[config.mk]
export PLATFORM = ihp-sg13g2
export DESIGN_NAME = dadda_cpa
export DESIGN_NICKNAME = d
export VERILOG_FILES = /design/src/rtl/dadda_pkg.sv /design/src/rtl/dadda_cpa_slice.sv /design/src/rtl/dadda_cpa.sv
export SDC_FILE = /design/constraint.sdc
export NUM_CORES = 1
export LEC_CHECK = 0
export BUFFER_PORTS_ARGS = -buffer_cell sg13g2_buf_2
export CORE_MARGIN = 35
export CORE_UTILIZATION = 40
export DETAILED_ROUTE_END_ITERATION = 16
export PLACE_DENSITY_LB_ADDON = 0.1
export SLEW_MARGIN = 40
export SYNTH_ARGS = -nofsm -noshare
export SYNTH_HDL_FRONTEND = slang
export SYNTH_HIERARCHICAL = 1
export SYNTH_SLANG_ARGS = --single-unit
export TNS_END_PERCENT = 100
[constraint.sdc]
create_clock -name clk -period 3.23 [get_ports clk]
set_input_delay 0.1615 -clock clk [delete_from_list [all_inputs] [get_ports clk]]
set_output_delay 0.1615 -clock clk [all_outputs]
set_load 0.02 [all_outputs]
[src/rtl/dadda_pkg.sv]
// dadda_pkg: shared definitions for the Dadda multiplier datapath.
//   cpa_state_t  : state encoding of the final carry-propagate adder FSM
//   DADDA_WIDTH  : default product width, shared with the reduction tree
//   DADDA_CHUNK  : default bits resolved per cycle by dadda_cpa
package dadda_pkg;

  typedef enum logic [1:0] {
    IDLE = 2'd0,
    ADD  = 2'd1,
    DONE = 2'd2
  } cpa_state_t;

  localparam int DADDA_WIDTH = 16;
  localparam int DADDA_CHUNK = 4;

endpackage

[src/rtl/dadda_cpa_slice.sv]
// full_adder : one-bit full adder cell, also used by the reduction tree.
//   a, b, cin -> sum, cout
// cpa_slice  : CHUNK-bit ripple-carry adder built from full_adder cells.
//   a, b  [CHUNK-1:0] operand chunks
//   cin               carry into bit 0
//   sum   [CHUNK-1:0] chunk sum
//   cout              carry out of bit CHUNK-1
module full_adder (
  input  logic a,
  input  logic b,
  input  logic cin,
  output logic sum,
  output logic cout
);

  assign sum  = a ^ b ^ cin;
  assign cout = (a & b) | (cin & (a ^ b));

endmodule

module cpa_slice #(
  parameter int CHUNK = 4
) (
  input  logic [CHUNK-1:0] a,
  input  logic [CHUNK-1:0] b,
  input  logic             cin,
  output logic [CHUNK-1:0] sum,
  output logic             cout
);

  logic [CHUNK:0] carry_s;

  assign carry_s[0] = cin;

  for (genvar i = 0; i < CHUNK; i++) begin : g_bit
    full_adder u_fa (
      .a    (a[i]),
      .b    (b[i]),
      .cin  (carry_s[i]),
      .sum  (sum[i]),
      .cout (carry_s[i+1])
    );
  end

  assign cout = carry_s[CHUNK];

endmodule

[src/rtl/dadda_cpa.sv]
// dadda_cpa: final carry-propagate adder after the Dadda reduction tree.
// Resolves the redundant (sum row, carry row) pair into a binary product,
// CHUNK bits per cycle, using one shared cpa_slice.
//   clk, rst            : clock, asynchronous active-high reset
//   in_valid / in_ready : input handshake (in_ready high only in IDLE)
//   in_sum, in_carry    : rows to add, result = in_sum + in_carry mod 2^WIDTH
//   out_valid/out_ready : output handshake (out_valid high in DONE)
//   out_prod, out_cout  : resolved product and carry out of bit WIDTH-1
// Optional build macro DADDA_CPA_SKIP_EN: stop early once the remaining
// upper operand bits are zero and no carry is pending.
module dadda_cpa
  import dadda_pkg::*;
#(
  parameter int WIDTH = DADDA_WIDTH,
  parameter int CHUNK = DADDA_CHUNK
) (
  input  logic             clk,
  input  logic             rst,
  input  logic             in_valid,
  output logic             in_ready,
  input  logic [WIDTH-1:0] in_sum,
  input  logic [WIDTH-1:0] in_carry,
  output logic             out_valid,
  input  logic             out_ready,
  output logic [WIDTH-1:0] out_prod,
  output logic             out_cout
);

  localparam int NCH  = WIDTH / CHUNK;
  localparam int IDXW = (NCH > 1) ? $clog2(NCH) : 1;

  if ((CHUNK < 1) || ((WIDTH % CHUNK) != 0)) begin : g_bad_cfg
    $error("dadda_cpa: CHUNK must be >= 1 and divide WIDTH");
  end

  cpa_state_t       state_r;
  cpa_state_t       state_nx_s;
  logic [WIDTH-1:0] a_r;
  logic [WIDTH-1:0] b_r;
  logic [WIDTH-1:0] result_r;
  logic             carry_r;
  logic [IDXW-1:0]  idx_r;
  logic             out_cout_r;
  logic             out_valid_r;
  logic [CHUNK-1:0] a_chunk_s;
  logic [CHUNK-1:0] b_chunk_s;
  logic [CHUNK-1:0] slice_sum_s;
  logic             slice_cout_s;
  logic             last_s;
  logic             skip_s;
  logic             finish_s;

  // Select the operand chunk addressed by the index counter.
  always_comb begin
    a_chunk_s = {CHUNK{1'b0}};
    b_chunk_s = {CHUNK{1'b0}};
    for (int i = 0; i < NCH; i++) begin
      a_chunk_s = (idx_r == IDXW'(i)) ? a_r[i*CHUNK +: CHUNK] : a_chunk_s;
      b_chunk_s = (idx_r == IDXW'(i)) ? b_r[i*CHUNK +: CHUNK] : b_chunk_s;
    end
  end

  cpa_slice #(
    .CHUNK (CHUNK)
  ) u_slice (
    .a    (a_chunk_s),
    .b    (b_chunk_s),
    .cin  (carry_r),
    .sum  (slice_sum_s),
    .cout (slice_cout_s)
  );

  assign last_s = (idx_r == IDXW'(NCH - 1));

`ifdef DADDA_CPA_SKIP_EN
  // Early exit: nothing left above the current chunk and no carry to ripple.
  always_comb begin
    skip_s = 1'b0;
    for (int i = 0; i < NCH - 1; i++) begin
      skip_s = (idx_r == IDXW'(i))
             ? (~slice_cout_s & (((a_r | b_r) >> ((i + 1) * CHUNK)) == {WIDTH{1'b0}}))
             : skip_s;
    end
  end
`else
  assign skip_s = 1'b0;
`endif

  assign finish_s = last_s | skip_s;

  // Next-state logic of the IDLE -> ADD -> DONE sequence.
  always_comb begin
    state_nx_s = state_r;
    case (state_r)
      IDLE: begin
        if (in_valid) begin
          state_nx_s = ADD;
        end else begin
          state_nx_s = IDLE;
        end
      end
      ADD: begin
        if (finish_s) begin
          state_nx_s = DONE;
        end else begin
          state_nx_s = ADD;
        end
      end
      DONE: begin
        if (out_ready) begin
          state_nx_s = IDLE;
        end else begin
          state_nx_s = DONE;
        end
      end
      default: state_nx_s = IDLE;
    endcase
  end

  // State register; out_valid is registered alongside it from the next state.
  always_ff @(posedge clk or posedge rst) begin
    if (rst) begin
      state_r     <= IDLE;
      out_valid_r <= 1'b0;
    end else begin
      state_r     <= state_nx_s;
      out_valid_r <= (state_nx_s == DONE);
    end
  end

  // Operand capture, per-chunk result write-back, carry and index update.
  always_ff @(posedge clk or posedge rst) begin
    if (rst) begin
      a_r        <= {WIDTH{1'b0}};
      b_r        <= {WIDTH{1'b0}};
      result_r   <= {WIDTH{1'b0}};
      carry_r    <= 1'b0;
      idx_r      <= {IDXW{1'b0}};
      out_cout_r <= 1'b0;
    end else begin
      case (state_r)
        IDLE: begin
          if (in_valid) begin
            a_r        <= in_sum;
            b_r        <= in_carry;
            // Cleared so that chunks skipped by early exit read as zero.
            result_r   <= {WIDTH{1'b0}};
            carry_r    <= 1'b0;
            idx_r      <= {IDXW{1'b0}};
            out_cout_r <= 1'b0;
          end
        end
        ADD: begin
          for (int i = 0; i < NCH; i++) begin
            if (idx_r == IDXW'(i)) begin
              result_r[i*CHUNK +: CHUNK] <= slice_sum_s;
            end
          end
          carry_r <= slice_cout_s;
          idx_r   <= idx_r + IDXW'(1);
          // On an early exit slice_cout_s is 0, which is the correct cout.
          if (finish_s) begin
            out_cout_r <= slice_cout_s;
          end
        end
        default: begin
        end
      endcase
    end
  end

  assign in_ready  = (state_r == IDLE);
  assign out_valid = out_valid_r;
  assign out_prod  = result_r;
  assign out_cout  = out_cout_r;

endmodule

==> flow_summary_export.csv, run 1 <==
group,metric,value,unit
floorplan,io-pin-count,55,
global_routing,antenna_found_initial,0,
synthesis,avgSynthCellArea,22.4,um^2
placed_design,numPortBuffers,54,
min_path,hold_end,"a_r[14]$_DFFE_PP0P_",
timing,max_freq,482,MHz
min_path,holdCritStartpoint,"in_sum[14]",
worst_setup_path,r2r_start,"idx_r[1]$_DFFE_PP0P_",
worst_setup_path,rrSetupSlack,1.15,ns
routing,drc,0,
floorplan,fp.dieH,179,um
synthesis,ys_ff_latch,54,
floorplan,core-area,0.0115,mm^2
worst_setup_path,rr_endpoint,"out_prod[7]$_DFFE_PP0P_",
cts,clock-root-buffer,"buf_4",
timing,hold_viol,0,
timing,layout_setup_ws,1.15,ns
worst_setup_path,path_class,"register to register",
cts,tritoncts,"done",
global_routing,grt_pass1_wl,13900,um
synthesis,syn-num-nets,249,
synthesis,ys_types,21,
placed_design,routabilityCongestion,0.509,
global_routing,first_global_vias,1934,
routing,routedWlPerCell,31.5,um
final_layout,fillCellCount,673,
floorplan,row_count,28,
worst_setup_path,critical_path.max_fanout,7,
worst_setup_path,critPathLaunchType,"register",
routing,totalWireLength,9170,um
cts,cts.sinks,54,
global_routing,grt-ovfl-total,0,
cts,numCtsBuffers,9,
placed_design,dp_worst_setup_slack,1.18,ns
worst_setup_path,arrival,2.19,ns
final_layout,seqCellArea,0.00265,mm^2
cts,cts_setup_buffers,0,
routing,drtIter0Drc,44,
cts,ctsHoldBuffers,0,
synthesis,yosys_warnings,8,
global_routing,grt_usage,4.03,%
final_layout,n_antenna_cell,0,
timing,slew_headroom,90.5,%
timing,drv_fanout,0,
timing,period_needed,2.08,ns
final_layout,multi_input_area,0.00190,mm^2
synthesis,ys_seq_area_share,55.4,%
floorplan,tap_cells,0,
worst_setup_path,crit_required,3.34,ns
cts,clkLatencyLatePin,0.24,ns
timing,drv_slew,0,
worst_setup_path,crit_path_end_kind,"register",
timing,timing.final.crit_share,64.3,%
timing,finClkSkew,0.00731,ns
status,outcome,"complete, no violations",
min_path,holdPathStages,2,
job,max_cap_violations,0,
cts,cts_resized,0,
timing,setup_viol,0,
floorplan,dieArea,0.0322,mm^2
routing,drt_pre_antenna_iters,4,
floorplan,chipWidth,179,um
floorplan,initial_core_util,41.4,%
global_routing,grt_max_degree,9,
cts,cts.clk_slew.worst_paths,0.05,ns
final_layout,area_growth,14.0,%
placed_design,dp_hpwl,7500,um
timing,fin_tns_setup,0,ns
cts,cts_max_level,3,
routing,viasPerCell,5.75,
synthesis,netlist_area,0.00478,mm^2
timing,tightest_slew,0.239,ns
timing,rsz0062_at_grt,"false",
synthesis,syn_inst,213,
worst_setup_path,ff2ff_path_depth,12,
final_layout,layout-drive-gt1-share,23.7,%
routing,vias,1674,
routing,final_antenna_net_count,0,
final_layout,nNetsFinal,327,
min_path,min_path_type,"input port to register",
cts,ctsLongestPathBuffers,2,
## flip-flops by register name, indices dropped and copies added, names as in the netlist
signal     cells
out_cout       1
b_r           16
out_valid      1
carry_r        1
out_prod      16
a_r           16
state_r        1
idx_r          2
## cell usage after synthesis
master / count / share of area [%]
mux4_1: 8 / 6.4
a21o_1: 1 / 0.27
nand3b_1: 1 / 0.27
nand2b_1: 5 / 0.95
nor2b_2: 1 / 0.27
dfrbpq_1: 54 / 55
a21oi_1: 13 / 2.5
nand2_1: 3 / 0.46
nor2_1: 9 / 1.4
inv_1: 20 / 2.3
buf_2: 3 / 0.57
nor2b_1: 3 / 0.57
nand2_2: 1 / 0.23
and2_1: 2 / 0.38
buf_8: 3 / 1.5
xnor2_1: 8 / 2.4
mux2_1: 48 / 18
nor2_2: 2 / 0.46
o21ai_1: 22 / 4.2
mux2_2: 2 / 0.84
buf_1: 4 / 0.61
## logic make-up after synthesis
kind of cell | Yosys count | share of synthesized area (%)
AO/OA/AOI/OAI | 36 | 6.91
XOR/XNOR | 8 | 2.43
buffers and inverters | 30 | 4.94
flip-flops | 54 | 55.4
multiplexers | 58 | 25.4
AND/OR/NAND/NOR | 27 | 4.94
## cell usage in the layout (no fill, tap or decap), drive strengths merged
cell type and n:
a21oi 13, buf 86, inv 22, nand2 4, mux2 50, a21o 1
xnor2 8, dfrbpq 54, nor2b 4, nor2 11, mux4 8, nand2b 5
o21ai 22, nand3b 1, and2 2
## layer usage
metal   routed length, um  up-vias  global-route usage, %  part of all wire [%]
Metal1                  -      945                      -                     -
Metal2               5040      721                   10.0                    55
Metal3               4100        8                   6.47                    45
Metal4                 27        0                      0                  0.29
Metal5                  0        -                      0                     0
## worst max-delay path, cell delays in order (launching register included)
cell	delay [ns]
dfrbpq_1	0.23
buf_1	0.19
buf_1	0.26
mux4_1	0.25
a21oi_1	0.07
nor2_1	0.12
a21oi_1	0.09
nor2_1	0.12
xnor2_1	0.13
xnor2_1	0.15
nand2b_1	0.11
mux2_1	0.13
o21ai_1	0.07
## per-stage QoR
step           cells  hold slack [ns]  util (%)  cell area [um^2]
2_1_floorplan    213            0.290         -              4780
3_3_place_gp     280            0.292      46.0              5310
3_5_place_dp     280            0.297      46.0              5310
4_1_cts          291           0.0931      47.3              5450
5_1_grt          291           0.0704      47.3              5450
6_report         291            0.104      47.3              5450
## cell type report
class                           count  area share [%]
Timing Repair Buffer               77            12.1
Clock inverter                      2           0.200
Multi-Input combinational cell    129            34.8
Clock buffer                        9            2.40
Sequential cell                    54            48.5
Inverter                           20            2.00
## worst max-delay path by stage
stage                               endpoint                 start  slack, ns
finish               out_prod[7]$_DFFE_PP0P_  idx_r[1]$_DFFE_PP0P_       1.15
global route        out_prod[15]$_DFFE_PP0P_  idx_r[1]$_DFFE_PP0P_       0.98
CTS                  out_prod[7]$_DFFE_PP0P_  idx_r[1]$_DFFE_PP0P_       1.15
detailed placement  out_prod[15]$_DFFE_PP0P_  idx_r[1]$_DFFE_PP0P_       1.18
global placement     out_prod[7]$_DFFE_PP0P_  idx_r[1]$_DFFE_PP0P_       1.26
floorplan           out_prod[15]$_DFFE_PP0P_  idx_r[1]$_DFFE_PP0P_       1.44
Power of run 1 is not shown: default switching activity piles up to over one toggle a cycle in this logic, so the estimate is an artifact.
==> inputs of run 2 (changes only) <==
- clock period: 3.23 -> 1.9 ns (I/O delays scaled with it)
==> run 2 against run 1 <==
Compared with the run above:
- design area up 0.40%
- setup slack worse by 0.99 ns
- maximum frequency up 19%
- clock skew down 0.0015 ns
- non-clock buffer count up 1
- flip-flop and latch count unchanged
- register-to-register slack worse by 0.99 ns
- clock-buffer cell count unchanged
- critical path depth unchanged
==> flow_summary_export.csv, run 2 (synthesis results as in run 1) <==
group,metric,value,unit
status,outcome,"complete, no violations",
global_routing,top_usage_layer,"Metal2",
placed_design,routabilityCongestion,0.518,
cts,ctsHoldBuffers,0,
floorplan,initial_core_util,41.4,%
global_routing,grt_usage,4.01,%
floorplan,fp.dieH,179,um
global_routing,grt-ovfl-total,0,
worst_setup_path,rr_endpoint,"out_prod[7]$_DFFE_PP0P_",
placed_design,dp_worst_setup_slack,0.0573,ns
worst_setup_path,cpPeakStageDelay,0.25,ns
final_layout,nNetsFinal,328,
timing,drv_slew,0,
worst_setup_path,critical_path.max_fanout,4,
placed_design,dp_hpwl,7550,um
worst_setup_path,rrSetupSlack,0.16,ns
timing,timing.hold.ws,0.0437,ns
timing,fin_tns_setup,0,ns
timing,slew_headroom,90.2,%
worst_setup_path,crit_path_end_kind,"register",
routing,routedWlPerCell,31.6,um
worst_setup_path,crit_required,2.01,ns
global_routing,grt.metal4_usage,0,%
final_layout,n_antenna_cell,0,
routing,drc,0,
routing,final_antenna_net_count,0,
cts,ctsLongestPathBuffers,2,
cts,clkLatencyLatePin,0.24,ns
worst_setup_path,path_common_cell,"a21oi_1",
floorplan,core-area,0.0115,mm^2
cts,numCtsBuffers,9,
routing,drt-metal2-wl,4950,um
worst_setup_path,crit_chain,"mux4_1 > a21oi_1 > nor2_1 > a21oi_1 > nor2_2 > a21oi_1 > nor2_2 > xnor2_1 > xnor2_1 > nand2b_1 > mux2_1 > o21ai_1",
worst_setup_path,ff2ff_path_depth,12,
worst_setup_path,path_class,"register to register",
floorplan,row_count,28,
timing,finClkSkew,0.00582,ns
timing,rsz0062_at_grt,"false",
worst_setup_path,slowest_stage,"mux4_1",
floorplan,dieArea,0.0322,mm^2
final_layout,final_common_cell,"buf_2",
routing,totalWireLength,9230,um
cts,clock-root-buffer,"buf_4",
floorplan,chipWidth,179,um
routing,drt_pre_antenna_iters,4,
timing,drv_fanout,0,
cts,cts.clk_slew.worst_paths,0.05,ns
worst_setup_path,r2r_start,"idx_r[1]$_DFFE_PP0P_",
routing,dr_wl_metal4,26,um
final_layout,fillCellCount,659,
worst_setup_path,startpoint,"idx_r[1]$_DFFE_PP0P_",
global_routing,antenna_found_initial,0,
timing,max_freq,575,MHz
cts,cts_max_level,3,
final_layout,layout-drive-gt1-share,25.7,%
global_routing,grt_max_degree,9,
global_routing,grt_util_metal3,6.65,%
worst_setup_path,critPathLaunchType,"register",
timing,layout_setup_ws,0.161,ns
routing,vias,1725,
global_routing,first_global_vias,1954,
floorplan,io-pin-count,55,
final_layout,final_cell_mix,"58 x buf_2, 54 x dfrbpq_1, 48 x mux2_1",
routing,wl_metal3,4260,um
worst_setup_path,endpoint,"out_prod[7]$_DFFE_PP0P_",
global_routing,grt_pass1_wl,13800,um
timing,tightest_slew,0.246,ns
routing,drtIter0Drc,56,
routing,viasPerCell,5.91,
global_routing,gr-usage-metal2,9.69,%
worst_setup_path,arrival,1.85,ns
placed_design,numPortBuffers,54,
timing,period_needed,1.74,ns
job,max_cap_violations,0,
timing,timing.final.crit_share,91.5,%
floorplan,tap_cells,0,
cts,tritoncts,"done",
final_layout,area_growth,14.5,%
timing,setup_viol,0,
min_path,min_path_type,"input port to register",
cts,cts.sinks,54,
timing,hold_viol,0,
[run 2: cell type report]
| class | instances | area, um^2 | area share [%] |
|---|---|---|---|
| sequential | 54 | 2650 | 48.3 |
| multi-input combinational | 129 | 1910 | 34.8 |
| clock inverter | 2 | 10.9 | 0.199 |
| inverter | 20 | 109 | 1.99 |
| clock buffer | 9 | 131 | 2.39 |
| timing repair buffer | 78 | 671 | 12.3 |
[run 2: worst min path at each step]
| stage | from | slack, ns | to | cells after the start |
|---|---|---|---|---|
| after floorplan | out_ready | 0.22 | out_valid$_DFF_PP0_ | 2 |
| after global placement | in_carry[15] | 0.29 | b_r[15]$_DFFE_PP0P_ | 2 |
| after detailed placement | in_carry[2] | 0.29 | b_r[2]$_DFFE_PP0P_ | 2 |
| after CTS | in_sum[1] | 0.03 | a_r[1]$_DFFE_PP0P_ | 2 |
| after global routing | in_carry[9] | 0.01 | b_r[9]$_DFFE_PP0P_ | 2 |
| final | in_sum[1] | 0.04 | a_r[1]$_DFFE_PP0P_ | 2 |
[run 2: what timing repair did]
| action | CTS | global route |
|---|---|---|
| setup endpoints to repair | 0 | 3 |
| resized for setup | 0 | 3 |
| setup buffers | 0 | 1 |
[run 2: metrics by stage]
step / std cells / util, % / area, um^2
global route: 292 / 47.5 / 5470
detailed placement: 280 / 46.1 / 5310
global placement: 280 / 46.1 / 5310
CTS: 291 / 47.3 / 5460
floorplan: 213 / - / 4780
finish: 292 / 47.5 / 5470
[run 2: worst max-delay path, delay by kind of cell, from the launching register on]
family	cells	cell delay (ns)
DFF	1	0.23
and+or+nand+nor	4	0.41
xor gates and xnor gates	2	0.25
AOI/OAI and AO/OA	4	0.34
muxes	2	0.38
[run 2: metal layers]
layer / share of wire (%) / vias up
Metal4: 0.28 / 0
Metal2: 54 / 769
Metal5: 0 / -
Metal1: - / 950
Metal3: 46 / 6
Power of run 2 is left out for the same reason.
==> inputs of run 3 (changes only) <==
- ABC_AREA: not set -> 1
==> run 3 against run 2 <==
Compared with the run above:
- first-iteration DRC count grew 96%
- flip-flop and latch count unchanged
- synthesized cell count rose by 52%
- routed wire length up 7.6%
- via count is 30% higher
- synthesized area up 1.0%
- die area rose by 0.63%
- critical path type unchanged
==> flow_summary_export.csv, run 3 <==
group,metric,value,unit
floorplan,io-pin-count,55,
global_routing,grt_usage,4.25,%
synthesis,ys_ff_latch,54,
global_routing,grt-ovfl-total,0,
final_layout,nNetsFinal,446,
timing,timing.final.crit_share,90.4,%
routing,routedWlPerCell,24.2,um
final_layout,fillCellCount,739,
timing,hold_viol,0,
floorplan,fp.dieH,180,um
floorplan,tap_cells,0,
worst_setup_path,arrival,1.84,ns
worst_setup_path,endpoint,"out_cout$_DFFE_PP0P_",
placed_design,dp_hpwl,8120,um
timing,finClkSkew,0.00654,ns
routing,drtIter0Drc,110,
final_layout,multi_input_area,0.00177,mm^2
routing,totalWireLength,9930,um
min_path,holdPathStages,3,
timing,drv_slew,0,
synthesis,syn_inst,323,
routing,viasPerCell,5.45,
worst_setup_path,crit_path_end_kind,"register",
floorplan,row_count,28,
synthesis,synth.most_common_cell,"nand2_1",
synthesis,synth_top_area_cell,"dfrbpq_1",
floorplan,dieArea,0.0324,mm^2
global_routing,antenna_found_initial,0,
power,p_leak,0.390,uW
timing,rsz0062_at_grt,"false",
floorplan,core-area,0.0116,mm^2
synthesis,syn-num-nets,359,
global_routing,first_global_vias,2274,
final_layout,final_common_cell,"nand2_1",
timing,period_needed,1.72,ns
synthesis,synth_top_area_share,54.8,%
min_path,min_path_type,"input port to register",
final_layout,area_growth,16.0,%
job,max_cap_violations,0,
worst_setup_path,path_class,"register to register",
synthesis,ys_top_cells_by_area,"dfrbpq_1 55%, nand2_1 13%, o21ai_1 7.0%",
worst_setup_path,crit_required,2.02,ns
timing,drv_fanout,0,
final_layout,fin_cells,410,
timing,setup_viol,0,
routing,final_antenna_net_count,0,
synthesis,ys_seq_area_share,54.8,%
worst_setup_path,r2r_start,"idx_r[1]$_DFFE_PP0P_",
timing,fin_tns_setup,0,ns
synthesis,avgSynthCellArea,14.9,um^2
floorplan,initial_core_util,41.7,%
cts,cts.clk_slew.worst_paths,0.05,ns
final_layout,seqCellArea,0.00265,mm^2
floorplan,chipWidth,180,um
synthesis,ys.flop_type,"dfrbpq_1",
synthesis,ys_types,17,
worst_setup_path,rr_endpoint,"out_cout$_DFFE_PP0P_",
placed_design,place_inst,392,
cts,clock-root-buffer,"buf_4",
worst_setup_path,critPathLaunchType,"register",
worst_setup_path,critical_path.max_fanout,5,
timing,max_freq,582,MHz
status,outcome,"complete, no violations",
timing,tightest_slew,0.283,ns
power,power_density,818,mW/mm^2
cts,cts_max_level,3,
worst_setup_path,ff2ff_path_depth,18,
routing,vias,2235,
global_routing,grt_pass1_wl,15000,um
routing,drt_pre_antenna_iters,4,
power,ir_drop,0.00811,V
final_layout,final_cell_mix,"88 x nand2_1, 55 x buf_2, 53 x dfrbpq_1",
cts,cts.sinks,54,
placed_design,numPortBuffers,54,
worst_setup_path,startpoint,"idx_r[1]$_DFFE_PP0P_",
final_layout,n_antenna_cell,0,
cts,numCtsBuffers,9,
cts,ctsLongestPathBuffers,2,
synthesis,yosys_warnings,8,
timing,slew_headroom,88.7,%
routing,drc,0,
cts,tritoncts,"done",
synthesis,netlist_area,0.00483,mm^2
synthesis,synth_common_cells,"88 x nand2_1, 54 x dfrbpq_1, 49 x inv_1, 37 x o21ai_1, 21 x nand3_1",
final_layout,layout-drive-gt1-share,22.0,%
cts,clkLatencyLatePin,0.24,ns
worst_setup_path,rrSetupSlack,0.18,ns
global_routing,grt_max_degree,9,
placed_design,routabilityCongestion,0.512,
[run 3: cell count changes in the layout (fill, tap and decap cells not counted), moves of 9 or more]
cell and delta:
o21ai_1 +15, a22oi_1 +9, mux2_1 -48, nand2_2 +11, nand2_1 +85, nand3_1 +21, inv_1 +29
[run 3: power breakdown]
group	internal [uW]	switching (uW)
Sequential	2220	186
Combinational	696	1060
Clock	178	242
[run 3: kinds of logic (layout without fill, tap and decap cells)]
family,after synthesis,count (layout),share of synthesized area (%)
buf+inv,64,151,8.68
flops,54,54,54.8
xor+xnor,4,4,1.20
simple gates,143,143,24.0
compound gates,58,58,11.3
[run 3: area by class of cell]
class / count / share of cell area (%)
flip-flops and latches: 54 / 47.3
clock buffers: 9 / 2.33
inverters: 55 / 5.54
clock inverters: 2 / 0.194
multi-input cells: 205 / 31.6
repair buffers: 85 / 13.1
[run 3: worst min path at each step]
stage                      from                  end
global placement      out_ready  out_valid$_DFF_PP0_
global route         in_sum[11]  a_r[11]$_DFFE_PP0P_
finish              in_carry[2]   b_r[2]$_DFFE_PP0P_
CTS                   in_sum[5]   a_r[5]$_DFFE_PP0P_
floorplan             out_ready  out_valid$_DFF_PP0_
detailed placement    out_ready  out_valid$_DFF_PP0_
[run 3: worst max-delay path, cell delays in order, from the launching register on]
cell	delay, ns
dfrbpq_1	0.25
nand2_2	0.08
buf_4	0.09
nor2b_1	0.07
a21oi_1	0.04
nand2_1	0.07
inv_1	0.05
nand2_2	0.03
inv_1	0.03
o21ai_1	0.10
inv_1	0.06
o21ai_1	0.12
inv_1	0.07
o21ai_1	0.13
inv_1	0.07
o21ai_1	0.09
nor2b_1	0.13
nand2_1	0.07
nand2_1	0.03
[run 3: routing by layer]
| layer | up-vias | GRT usage [%] | wire (um) |
|---|---|---|---|
| Metal5 | - | 0 | 10 |
| Metal4 | 4 | 0 | 101 |
| Metal3 | 28 | 7.32 | 4840 |
| Metal2 | 974 | 9.93 | 4980 |
| Metal1 | 1229 | - | - |
[run 3: repair_timing]
item	4_1_cts	5_1_grt
resized for setup	0	2
hold buffers	1	0
hold endpoints to repair	1	0
setup buffers	0	6
endpoints found under the setup margin	0	6
[run 3: per-stage QoR]
stage	utilization (%)	area, um^2	hold slack, ns	power, uW	worst slack (ns)
after CTS	47.9	5540	0.0135	4580	0.0831
after detailed placement	46.5	5390	0.246	4160	0.103
final	48.3	5600	0.0207	4580	0.183
after global routing	48.3	5600	0.000967	4910	0.00649
after floorplan	-	4830	0.176	3660	0.300
after global placement	46.5	5390	0.244	4130	0.176
(Power assumes the default switching activity.)
